--- config.mk ---
export PLATFORM = ihp-sg13g2
export DESIGN_NAME = adder_operand_feeder
export DESIGN_NICKNAME = d
export VERILOG_FILES = /design/src/rtl/adder_pkg.sv /design/src/rtl/adder_operand_fifo.sv /design/src/rtl/adder_operand_feeder.sv
export SDC_FILE = /design/constraint.sdc
export NUM_CORES = 1
export LEC_CHECK = 0
export BUFFER_PORTS_ARGS = -buffer_cell sg13g2_buf_2
export CORE_UTILIZATION = 60
export DETAILED_ROUTE_END_ITERATION = 8
export HOLD_SLACK_MARGIN = 0.1
export PLACE_DENSITY = 0.86
export RECOVER_POWER = 25
export SYNTH_ARGS = -nofsm -noshare
export SYNTH_HDL_FRONTEND = slang
export SYNTH_SLANG_ARGS = --single-unit
--- constraint.sdc ---
create_clock -name clk -period 1.9 [get_ports clk]
set_input_delay 0.38 -clock clk [delete_from_list [all_inputs] [get_ports clk]]
set_output_delay 0.38 -clock clk [all_outputs]
set_load 0.01 [all_outputs]
--- src/rtl/adder_pkg.sv ---
// Shared types and helpers for the adder operand feeder.
// The operand pair struct is the default storage type of the operand FIFO.
package adder_pkg;

   localparam int DATA_WIDTH = 4;

   typedef struct packed {
      logic [DATA_WIDTH-1:0] a;
      logic [DATA_WIDTH-1:0] b;
   } operand_pair_t;

   // Pointer width for a FIFO of the given depth (at least one bit).
   function automatic int ptr_width(input int depth);
      return (depth > 1) ? $clog2(depth) : 1;
   endfunction

endpackage

--- src/rtl/adder_operand_fifo.sv ---
// Small operand-pair FIFO feeding the adder.
// DEPTH must be a power of two so that the pointers wrap by natural overflow.
// The head is read combinationally from storage and reads as zero when empty;
// a push into an empty FIFO only becomes visible at the head on the next cycle.
module adder_operand_fifo
   import adder_pkg::*;
#(
   parameter int  DEPTH  = 4,
   parameter type pair_t = operand_pair_t
) (
   input  logic  clk,
   input  logic  rst,
   input  logic  push,
   input  logic  pop,
   input  pair_t wr_data,
   output pair_t head,
   output logic  full,
   output logic  empty
);

   localparam int PTR_W = ptr_width(DEPTH);
   localparam int CNT_W = PTR_W + 1;
   localparam logic [CNT_W-1:0] DEPTH_C = CNT_W'(DEPTH);

   pair_t            mem_q [DEPTH];
   pair_t            mem_d [DEPTH];
   logic [PTR_W-1:0] wr_ptr_q, wr_ptr_d;
   logic [PTR_W-1:0] rd_ptr_q, rd_ptr_d;
   logic [CNT_W-1:0] count_q, count_d;

   assign full  = (count_q == DEPTH_C);
   assign empty = (count_q == '0);

   // Head presentation: storage at the read pointer, zero when nothing is buffered.
   always_comb begin
      head = '0;
      if (!empty) begin
         head = mem_q[rd_ptr_q];
      end
   end

   // Next-state for storage, pointers and occupancy.
   always_comb begin
      mem_d    = mem_q;
      wr_ptr_d = wr_ptr_q;
      rd_ptr_d = rd_ptr_q;
      count_d  = count_q;
      if (push) begin
         mem_d[wr_ptr_q] = wr_data;
         wr_ptr_d        = wr_ptr_q + PTR_W'(1);
      end
      if (pop) begin
         rd_ptr_d = rd_ptr_q + PTR_W'(1);
      end
      case ({push, pop})
         2'b10:   count_d = count_q + CNT_W'(1);
         2'b01:   count_d = count_q - CNT_W'(1);
         default: count_d = count_q;
      endcase
   end

   // State registers; reset empties the FIFO immediately.
   always_ff @(posedge clk or posedge rst) begin
      if (rst) begin
         for (int i = 0; i < DEPTH; i++) begin
            mem_q[i] <= '0;
         end
         wr_ptr_q <= '0;
         rd_ptr_q <= '0;
         count_q  <= '0;
      end else begin
         for (int i = 0; i < DEPTH; i++) begin
            mem_q[i] <= mem_d[i];
         end
         wr_ptr_q <= wr_ptr_d;
         rd_ptr_q <= rd_ptr_d;
         count_q  <= count_d;
      end
   end

endmodule

--- src/rtl/adder_operand_feeder.sv ---
// Adder operand feeder: buffers (A, B) pairs, presents the FIFO head to an
// external combinational adder and registers its sum into a valid/ready
// result stage.
//
// Handshake: a transfer happens on a rising edge where valid and ready are
// both high; valid must not depend on ready, and while valid is high without
// ready the data on that interface is held stable.
//
// Optional statistics counters are built when ADDER_OPERAND_FEEDER_STATS_EN is
// defined (ports stat_results and stat_overflows).
module adder_operand_feeder
   import adder_pkg::*;
#(
   parameter int DATA_WIDTH = adder_pkg::DATA_WIDTH,
   parameter int DEPTH      = 4
) (
   input  logic                  clk,
   input  logic                  rst,
   input  logic                  in_valid,
   output logic                  in_ready,
   input  logic [DATA_WIDTH-1:0] in_a,
   input  logic [DATA_WIDTH-1:0] in_b,
   output logic [DATA_WIDTH-1:0] adder_a,
   output logic [DATA_WIDTH-1:0] adder_b,
   input  logic [DATA_WIDTH:0]   adder_x,
   output logic                  out_valid,
   input  logic                  out_ready,
   output logic [DATA_WIDTH:0]   out_x,
   output logic                  out_overflow
`ifdef ADDER_OPERAND_FEEDER_STATS_EN
   ,
   output logic [31:0]           stat_results,
   output logic [31:0]           stat_overflows
`endif
);

   typedef struct packed {
      logic [DATA_WIDTH-1:0] a;
      logic [DATA_WIDTH-1:0] b;
   } pair_t;

   pair_t wr_pair;
   pair_t head_pair;
   logic  fifo_full;
   logic  fifo_empty;
   logic  push;
   logic  pop;
   logic  retire;

   logic                out_valid_q, out_valid_d;
   logic [DATA_WIDTH:0] out_x_q, out_x_d;

   assign wr_pair.a = in_a;
   assign wr_pair.b = in_b;

   // Ready depends only on registered occupancy, never on a same-cycle pop.
   assign in_ready = !fifo_full;
   assign push     = in_valid && in_ready;
   assign pop      = !fifo_empty && (!out_valid_q || out_ready);
   assign retire   = out_valid_q && out_ready;

   adder_operand_fifo #(
      .DEPTH  (DEPTH),
      .pair_t (pair_t)
   ) u_fifo (
      .clk     (clk),
      .rst     (rst),
      .push    (push),
      .pop     (pop),
      .wr_data (wr_pair),
      .head    (head_pair),
      .full    (fifo_full),
      .empty   (fifo_empty)
   );

   assign adder_a      = head_pair.a;
   assign adder_b      = head_pair.b;
   assign out_valid    = out_valid_q;
   assign out_x        = out_x_q;
   assign out_overflow = out_x_q[DATA_WIDTH];

   // Result stage: load the adder output on pop, drop valid on a bare retire.
   always_comb begin
      out_valid_d = out_valid_q;
      out_x_d     = out_x_q;
      if (pop) begin
         out_valid_d = 1'b1;
         out_x_d     = adder_x;
      end else if (retire) begin
         out_valid_d = 1'b0;
      end
   end

   // Result registers; reset discards any pending result.
   always_ff @(posedge clk or posedge rst) begin
      if (rst) begin
         out_valid_q <= 1'b0;
         out_x_q     <= '0;
      end else begin
         out_valid_q <= out_valid_d;
         out_x_q     <= out_x_d;
      end
   end

`ifdef ADDER_OPERAND_FEEDER_STATS_EN
   logic [31:0] stat_results_q, stat_results_d;
   logic [31:0] stat_overflows_q, stat_overflows_d;

   assign stat_results   = stat_results_q;
   assign stat_overflows = stat_overflows_q;

   // Count retired results and retired overflowing results, wrapping at 2^32.
   always_comb begin
      stat_results_d   = stat_results_q;
      stat_overflows_d = stat_overflows_q;
      if (retire) begin
         stat_results_d = stat_results_q + 32'd1;
         if (out_x_q[DATA_WIDTH]) begin
            stat_overflows_d = stat_overflows_q + 32'd1;
         end
      end
   end

   // Statistics registers.
   always_ff @(posedge clk or posedge rst) begin
      if (rst) begin
         stat_results_q   <= '0;
         stat_overflows_q <= '0;
      end else begin
         stat_results_q   <= stat_results_d;
         stat_overflows_q <= stat_overflows_d;
      end
   end
`endif

endmodule

# --- Word level (Yosys, flattened, before mapping) ---
# Cells that the tools add are included.
totals:
  reg_bits: 45
  in_bits: 17
  output_inout_bits: 16
  word_cells: 46
op_classes:
  addsub: 4
  order_cmp: 3
  n_eq_ne: 3
  muxes: 10
  bitwise_logic: 2
  n_reduce_logical: 11
ops:
  columns: ["operator", "n"]
  rows:
  - ["bitwise mux 32 bit", 1]
  - ["two-way mux 8 bit", 4]
  - ["binary-select mux 8 bit (select 2 bit)", 1]
  - ["demux 8 bit (select 2 bit)", 1]
  - ["greater-or-equal comparator 3 bit, second input constant", 2]
  - ["NOT 2 -> 3 bit", 2]
  - ["one-hot mux 3 bit (2 select lines)", 1]
  - ["adder 2 x 1 -> 2 bit, second input constant", 2]
  - ["logical AND 1 bit", 4]
  - ["nonzero test 2 bit", 2]
  - ["adder 3 x 1 -> 3 bit, second input constant", 1]
  - ["== test 3 bit, second input constant", 1]
  - ["logical NOT 1 bit", 3]
  - ["logical NOT 3 bit", 1]
  - ["< comparator 3 x 1 -> 1 bit, second input constant", 1]
  - ["subtractor 3 x 1 -> 3 bit, second input constant", 1]
  - ["== test 2 x 1 -> 1 bit, second input constant", 1]
  - ["== test 2 bit, second input constant", 1]
  - ["two-way mux 1 bit", 2]
  - ["logical OR 1 bit", 1]

# --- Depth between registers and ports, before layout ---
# Gate-level depths: netlist of the first run.
logic_depth:
  word_depth: 6
  depth_mapped: 6
  depth_no_buf: 4

# --- Modules after synthesis ---
# Synthesis of the first run repeated with hierarchy kept, for this count alone.
hier_totals:
  cells_unflattened: 135
  hier_area_um2: 3686.8
by_module_without_submodules:
  columns: ["module", "instances", "cells_per_inst", "area_each_um2", "seq_area_each_um2"]
  rows:
  - ["adder_operand_fifo", 1, 116, 3235.0, 1910.6]
  - ["adder_operand_feeder", 1, 19, 451.8, 293.9]

# --- Worst setup path after synthesis of the first run ---
# Ideal clock, no wire load.
synth_path:
  path_kind: "input to register"
  startpoint: "in in_valid"
  endpoint: "reg u_fifo.mem_q[16] (netlist bit)"
  setup_time_ps: 122
  arrival_time_ps: 1100
  required_time_ps: 1778
  slack_ps: 679
  cell_stages: 4
  path_buffers: 1
  cell_sequence: "buf_2 -> o21ai_1 -> nor3_2 -> mux2_1"
synth_between:
  elab_chain_cells: 1
synth_rtl:
  columns: ["element", "line", "source"]
  rows:
  - ["start: declaration", "adder_operand_feeder.sv:19", "input logic in_valid,"]
  - ["logical AND 1 bit", "adder_operand_feeder.sv:58", "assign push = in_valid && in_ready;"]
  - ["end signal: indexed assignment", "adder_operand_fifo.sv:73", "mem_q[i] <= mem_d[i];"]
  - ["end: declaration", "adder_operand_fifo.sv:25", "pair_t mem_q [DEPTH];"]
# No other way between the ends.
# A chain may end at the register's enable or synchronous reset.

# --- Worst setup path after layout of the first run ---
layout_path:
  startpoint: "reg u_fifo.count_q[2]"
  endpoint: "out adder_a[2]"
layout_between:
  elab_chain_cells: 2
layout_rtl:
  columns: ["element", "line", "source"]
  rows:
  - ["start: declaration", "adder_operand_fifo.sv:29", "logic [CNT_W-1:0] count_q, count_d;"]
  - ["start signal: assignment", "adder_operand_fifo.sv:77", "count_q <= count_d;"]
  - ["logical NOT 3 bit", "adder_operand_fifo.sv:32", "assign empty = (count_q == '0);"]
  - ["two-way mux 8 bit", "adder_operand_fifo.sv:37", "if (!empty) begin"]
  - ["end: declaration", "adder_operand_feeder.sv:23", "output logic [DATA_WIDTH-1:0] adder_a,"]
# No other way between the ends.

==> results of run 1 <==
worst reg2reg max path, delay by kind of cell, from the launching register on:
kind	cells	stage delay (ns)
compound gates	1	0.15
flops	1	0.19
mux	1	0.18
simple gates	2	0.40
buf+inv	2	0.35
registers in the layout, summed over array words and instances, names as in the netlist:
name and cells:
out_valid 1, out_x 5, u_fifo.count_q 3, u_fifo.mem_q 32
u_fifo.rd_ptr_q 2, u_fifo.wr_ptr_q 2
through the flow:
| step | cells | setup WS (ns) | instance area, um2 | hold slack, ns | power (mW) |
|---|---|---|---|---|---|
| 6_report | 205 | 0.2776 | 4264 | 0.3199 | 3.696 |
| 5_1_grt | 205 | 0.1590 | 4264 | 0.3207 | 3.897 |
| 4_1_cts | 205 | 0.2852 | 4277 | 0.3230 | 3.742 |
| 3_5_place_dp | 193 | 0.5073 | 4130 | 0.3113 | 3.365 |
| 3_3_place_gp | 193 | 0.5580 | 4130 | 0.3081 | 3.303 |
| 2_1_floorplan | 148 | 0.5266 | 3759 | 0.2982 | 2.985 |
layer usage:
layer   track usage, %  wire [um]  up-vias
Metal5               0          0        -
Metal4               0        206        0
Metal1               -          -      689
Metal3           10.83       2657       26
Metal2           17.81       3088      602
how the worst max path moves through the flow:
stage | slack, ns | end | depth (start not counted) | from
floorplan | 0.53 | out_valid | 1 | rst
global placement | 0.56 | u_fifo.mem_q[20] | 6 | u_fifo.count_q[0]
detailed placement | 0.51 | u_fifo.mem_q[21] | 6 | u_fifo.count_q[0]
CTS | 0.29 | adder_b[1] | 4 | u_fifo.rd_ptr_q[1]
global route | 0.16 | adder_a[2] | 4 | u_fifo.count_q[2]
finish | 0.28 | adder_a[2] | 4 | u_fifo.count_q[2]
power groups by stage:
stage          Clock (mW)  Sequential, mW  Combinational, mW
6_report            0.371            2.14               1.18
5_1_grt             0.421            2.19               1.29
4_1_cts             0.386            2.15               1.20
3_5_place_dp            0            2.17               1.20
3_3_place_gp            0            2.14               1.16
2_1_floorplan           0            2.07              0.920
final cells by class:
cell class,instances,share of cell area [%]
clock buffers,9,3.064
clock inverters,3,0.3830
inverters,6,1.064
multi-input cells,90,33.62
flip-flops and latches,45,51.70
repair buffers,52,10.17
cells in the mapped netlist (all sizes together):
cell type / number / area [um2]
nand3: 2 / 18.14
nor2: 3 / 21.77
a21oi: 4 / 36.29
and3: 2 / 25.40
or2: 1 / 9.072
nor4: 1 / 10.89
a221oi: 1 / 14.52
xnor2: 3 / 43.55
dfrbpq: 45 / 2204
inv: 6 / 45.36
xor2: 1 / 14.52
mux4: 8 / 304.8
nand2b: 4 / 36.29
nor2b: 10 / 90.72
nor3: 8 / 101.6
o21ai: 3 / 27.22
mux2: 37 / 671.3
buf: 7 / 68.95
nand2: 2 / 14.52
cell families (layout without fill, tap and decap cells):
group / count (synthesis) / after routing / synth area share [%]
compound gates: 8 / 8 / 2.075
simple gates: 33 / 33 / 8.736
mux: 45 / 45 / 25.97
xor+xnor: 4 / 4 / 1.544
flops: 45 / 45 / 58.64
buf+inv: 13 / 70 / 3.041
==> summary.md, run 1 <==
| Metric | Value |
|---|---|
| Clock Latency Late Sink | 0.22 ns |
| Via-to-Cell Ratio | 6.424 |
| Die area | 13030 um2 |
| Crit-path leading delay family | simple AND/OR/NAND/NOR gates |
| Largest stage delay, worst path | 0.34 ns |
| Post-synth cell types | 23 |
| Syn. warnings | 1 |
| Kind of critical path | reg -> out |
| WHS Endpoint | u_fifo.mem_q[19] |
| Vias | 1317 |
| # H-tree levels | 3 |
| Setup_tns | 0 ns |
| Clk pwr share | 10.0% |
| Pin count of the biggest net entering global routing | 9 |
| Share of power burned in registers | 57.9% |
| Worst path bufs/invs | 2 |
| Vias in the first global route | 1420 |
| Post-Route WL | 5952 um |
| PwrDens | 866.9 nW/um2 |
| Startpoint Class | flip-flop |
| TritonCTS Sinks | 45 |
| Row cnt | 20 |
| RSZ-0062 raised after global routing | no |
| Period utilisation layout | 85.39% |
| Die X | 114.2 um |
| Post-cts resize count | 0 |
| TritonCTS clock tree | done |
| Dpl hpwl | 4554 um |
| Clock period minus worst slack | 1.622 ns |
| Critical path, cell by cell | nor3_1 > buf_1 > nor2b_1 > buf_2 |
| ANT nets after route | 0 |
| Grt total ovfl | 0 |
| Port bufs | 32 |
| Final net count | 221 |
| Placer Congestion | 0.4886 |
| CP max FO | 7 |
| Clk slew on worst S/H paths | 0.04 ns |
| #FFs+latches synth | 45 |
| Worst hold start | u_fifo.mem_q[19] |
| Core Util, Final | 71.65% |
| Hold path cells | 1 |
| Logic pwr share | 32.0% |
| Internal power | 2.851 mW |
| Share of layout cells above drive strength 1 | 21.46% |
| Clock Path Buffers | 2 |
| Pins Over Slew Limit | 0 |
| Slew @ Worst Pin | 0.4066 ns |
| Switching pwr | 0.8454 mW |
| P_leak | 134.4 nW |
| Initial core utilization | 63.17% |
| First-pass GRT wire length | 9612 um |
| Critical-path top delay cell | nor3_1 |
| Status | finished clean |
| Worst Path Required | 1.52 ns |
| Most frequent cells in the layout | dfrbpq_1 (45), mux2_1 (37), buf_2 (31) |
| Setup bufs post-CTS | 0 |
| Initial antenna violation count | 0 |
| CP endpoint kind | output port |
| Core ar. | 5951 um2 |
| R2r worst-path depth | 6 |
| Min-delay worst type | reg -> reg |
| Global Route Usage Sum | 6.952% |
| Leading cell type in the layout, fill and taps excluded | dfrbpq_1 |
| Worst Path Arrival | 1.24 ns |
| Detailed Routing Iterations Pass 1 | 4 |
| R2R Path End | u_fifo.mem_q[20] |
| Initial DRC Count | 84 |
| Max-fanout violation count | 0 |
| Sequential-to-total area share from yosys stat | 58.64% |
| Headroom to the max-slew limit | 83.78% |
| Syn_nets | 165 |
| Post-Syn Area per Cell | 25.40 um2 |
| IO Pins | 33 |
| R2R Setup Slk | 0.52 ns |
| WL/cell | 29.03 um |
| Taps Inserted | 0 |
| Layout area overhead | 13.42% |
| Reg-to-Reg Start | u_fifo.count_q[0] |
| CTS hold repair buffers | 0 |
| Worst VDD drop | 5.504 mV |
| # DRC | 0 |
| Num CTS Buffers | 9 |
| FF+latch area | 2205 um2 |
| Multi-input gate area | 1433 um2 |
| Max Cap Viol | 0 |
| Sw frac | 22.87% |
| FILL cells | 246 |
| Final Skew | 0.003470 ns |
| Maximum clock rate | 616.4 MHz |
| Setup violators final | 0 |
| Die Y | 114.2 um |
| Cell count after synthesis | 148 |
| Antenna Diode Count | 0 |
| Endpoints failing hold | 0 |
| Syn Std Cell Area | 3759 um2 |
| Clk root buf | buf_4 |
No activity file was read; power rests on OpenSTA's default activity.
==> inputs of run 2 (changes only) <==
--- a/config.mk
+++ b/config.mk
@@ -6,10 +6,11 @@
 export NUM_CORES = 1
 export LEC_CHECK = 0
 export BUFFER_PORTS_ARGS = -buffer_cell sg13g2_buf_2
-export CORE_UTILIZATION = 60
+export CORE_UTILIZATION = 62
+export CTS_BUF_LIST = sg13g2_buf_2 sg13g2_buf_4 sg13g2_buf_8
 export DETAILED_ROUTE_END_ITERATION = 8
 export HOLD_SLACK_MARGIN = 0.1
-export PLACE_DENSITY = 0.86
+export PLACE_DENSITY = 0.89
 export RECOVER_POWER = 25
 export SYNTH_ARGS = -nofsm -noshare
 export SYNTH_HDL_FRONTEND = slang
==> run 2 against run 1 <==
Compared with the run above: worst setup slack better by 0.11 ns; largest cell class unchanged; sequential share of layout area did not move; cell count is 0.49% lower; utilization grew 1.3 points; first-iteration DRC count is 4.8% lower; count of clock-buffer cells in the layout unchanged; power rose by 0.65%; register-to-register slack better by 0.04 ns; worst hold slack improved by 0.0026 ns; largest power group unchanged.
==> summary.md, run 2 (synthesized netlist as in run 1, its figures left out) <==
| Metric | Value |
|---|---|
| Status | finished clean |
| Pin count of the biggest net entering global routing | 9 |
| Multi-input gate area | 1441 um2 |
| CTS hold repair buffers | 0 |
| Grt total ovfl | 0 |
| ANT nets after route | 0 |
| Antenna Diode Count | 0 |
| # DRC | 0 |
| Initial core utilization | 64.35% |
| Clock Latency Late Sink | 0.23 ns |
| CP endpoint kind | output port |
| FF+latch area | 2205 um2 |
| Max Cap Viol | 0 |
| Worst Path Arrival | 1.14 ns |
| Endpoints failing hold | 0 |
| Layout area overhead | 13.42% |
| Headroom to the max-slew limit | 84.86% |
| Maximum clock rate | 660.0 MHz |
| Clock Path Buffers | 2 |
| Setup_tns | 0 ns |
| Leading cell type in the layout, fill and taps excluded | dfrbpq_1 |
| Initial antenna violation count | 0 |
| P_leak | 126.9 nW |
| Share of layout cells above drive strength 1 | 22.06% |
| WL/cell | 30.54 um |
| Setup bufs post-CTS | 0 |
| Die Y | 112.9 um |
| Fin area | 4264 um2 |
| Hold path cells | 1 |
| Placer Congestion | 0.4580 |
| Reg with most FFs | u_fifo.mem_q |
| Clk root buf | buf_4 |
| Global Route Usage Sum | 7.304% |
| Die X | 112.9 um |
| TritonCTS clock tree | done |
| Initial DRC Count | 80 |
| Max reg flops | 32 |
| Final Skew | 0.003685 ns |
| Wire length on Metal4 | 242 um |
| Dpl hpwl | 4718 um |
| Post-DP Area | 4122 um2 |
| Startpoint Class | flip-flop |
| FILL cells | 246 |
| TritonCTS Sinks | 45 |
| Row cnt | 20 |
| Vias | 1354 |
| Clk slew on worst S/H paths | 0.05 ns |
| Port bufs | 32 |
| Detailed Routing Iterations Pass 1 | 4 |
| RSZ-0062 raised after global routing | no |
| Clock period minus worst slack | 1.515 ns |
| Metal3 routed WL | 2675 um |
| Via-to-Cell Ratio | 6.637 |
| Worst Path Required | 1.52 ns |
| Final net count | 220 |
| Post-Route WL | 6230 um |
| Worst VDD drop | 7.321 mV |
| R2r worst-path depth | 5 |
| Most frequent cells in the layout | dfrbpq_1 (45), mux2_1 (37), buf_2 (31) |
| Min-delay worst type | reg -> reg |
| Taps Inserted | 0 |
| CP max FO | 8 |
| Core ar. | 5842 um2 |
| Vias in the first global route | 1472 |
| Period utilisation layout | 79.75% |
| Num CTS Buffers | 9 |
| Metal2 Routed Length | 3312 um |
| Slew @ Worst Pin | 0.3795 ns |
| Kind of critical path | reg -> out |
| Pins Over Slew Limit | 0 |
| # H-tree levels | 3 |
| Post-cts resize count | 0 |
| Max-fanout violation count | 0 |
| Die area | 12740 um2 |
| PwrDens | 872.5 nW/um2 |
| First-pass GRT wire length | 9871 um |
| IO Pins | 33 |
| Setup violators final | 0 |
-- run 2: layer usage --
| layer | share of wire (%) | vias to the layer above | track usage, % |
|---|---|---|---|
| Metal5 | 0 | - | 0 |
| Metal3 | 43 | 34 | 10.91 |
| Metal4 | 3.9 | 0 | 0.8785 |
| Metal1 | - | 686 | - |
| Metal2 | 53 | 634 | 18.49 |
-- run 2: layout make-up --
type | instances | share of cell area, %
flip-flops and latches | 45 | 51.70
multi-input cells | 90 | 33.79
repair buffers | 51 | 10.00
clock buffers | 9 | 3.064
inverters | 6 | 1.064
clock inverters | 3 | 0.3830
-- run 2: worst paths after layout --
| path | startpoint | end | slack [ns] |
|---|---|---|---|
| setup reg to reg | u_fifo.count_q[1] | u_fifo.mem_q[21] | 0.56 |
| min in group asynchronous | rst | u_fifo.mem_q[2] | 0.46 |
| setup / recovery | u_fifo.rd_ptr_q[1] | adder_a[3] | 0.38 |
| max in group asynchronous | rst | u_fifo.mem_q[29] | 0.94 |
| hold / removal | u_fifo.mem_q[15] | u_fifo.mem_q[15] | 0.32 |
| hold reg to reg | u_fifo.mem_q[15] | u_fifo.mem_q[15] | 0.32 |
-- run 2: stage by stage --
stage,total power [mW],util (%),worst slack (ns),hold WS (ns),instances
final,3.720,72.98,0.3847,0.3225,204
after detailed placement,3.367,70.56,0.5356,0.3093,192
after CTS,3.749,73.07,0.3544,0.3242,204
after floorplan,2.985,-,0.5266,0.2982,148
after global routing,3.909,72.98,0.2754,0.3251,204
after global placement,3.300,70.56,0.5737,0.3079,192
-- run 2: worst max-delay path, cell delays in order, from the launching register on --
cell	delay [ns]
dfrbpq_1	0.42
buf_1	0.18
mux4_1	0.10
nor2b_1	0.12
buf_2	0.10
-- run 2: report_power, final --
group          switching (mW)  internal (mW)
Combinational           0.428          0.751
Clock                   0.202          0.179
Sequential              0.237           1.92
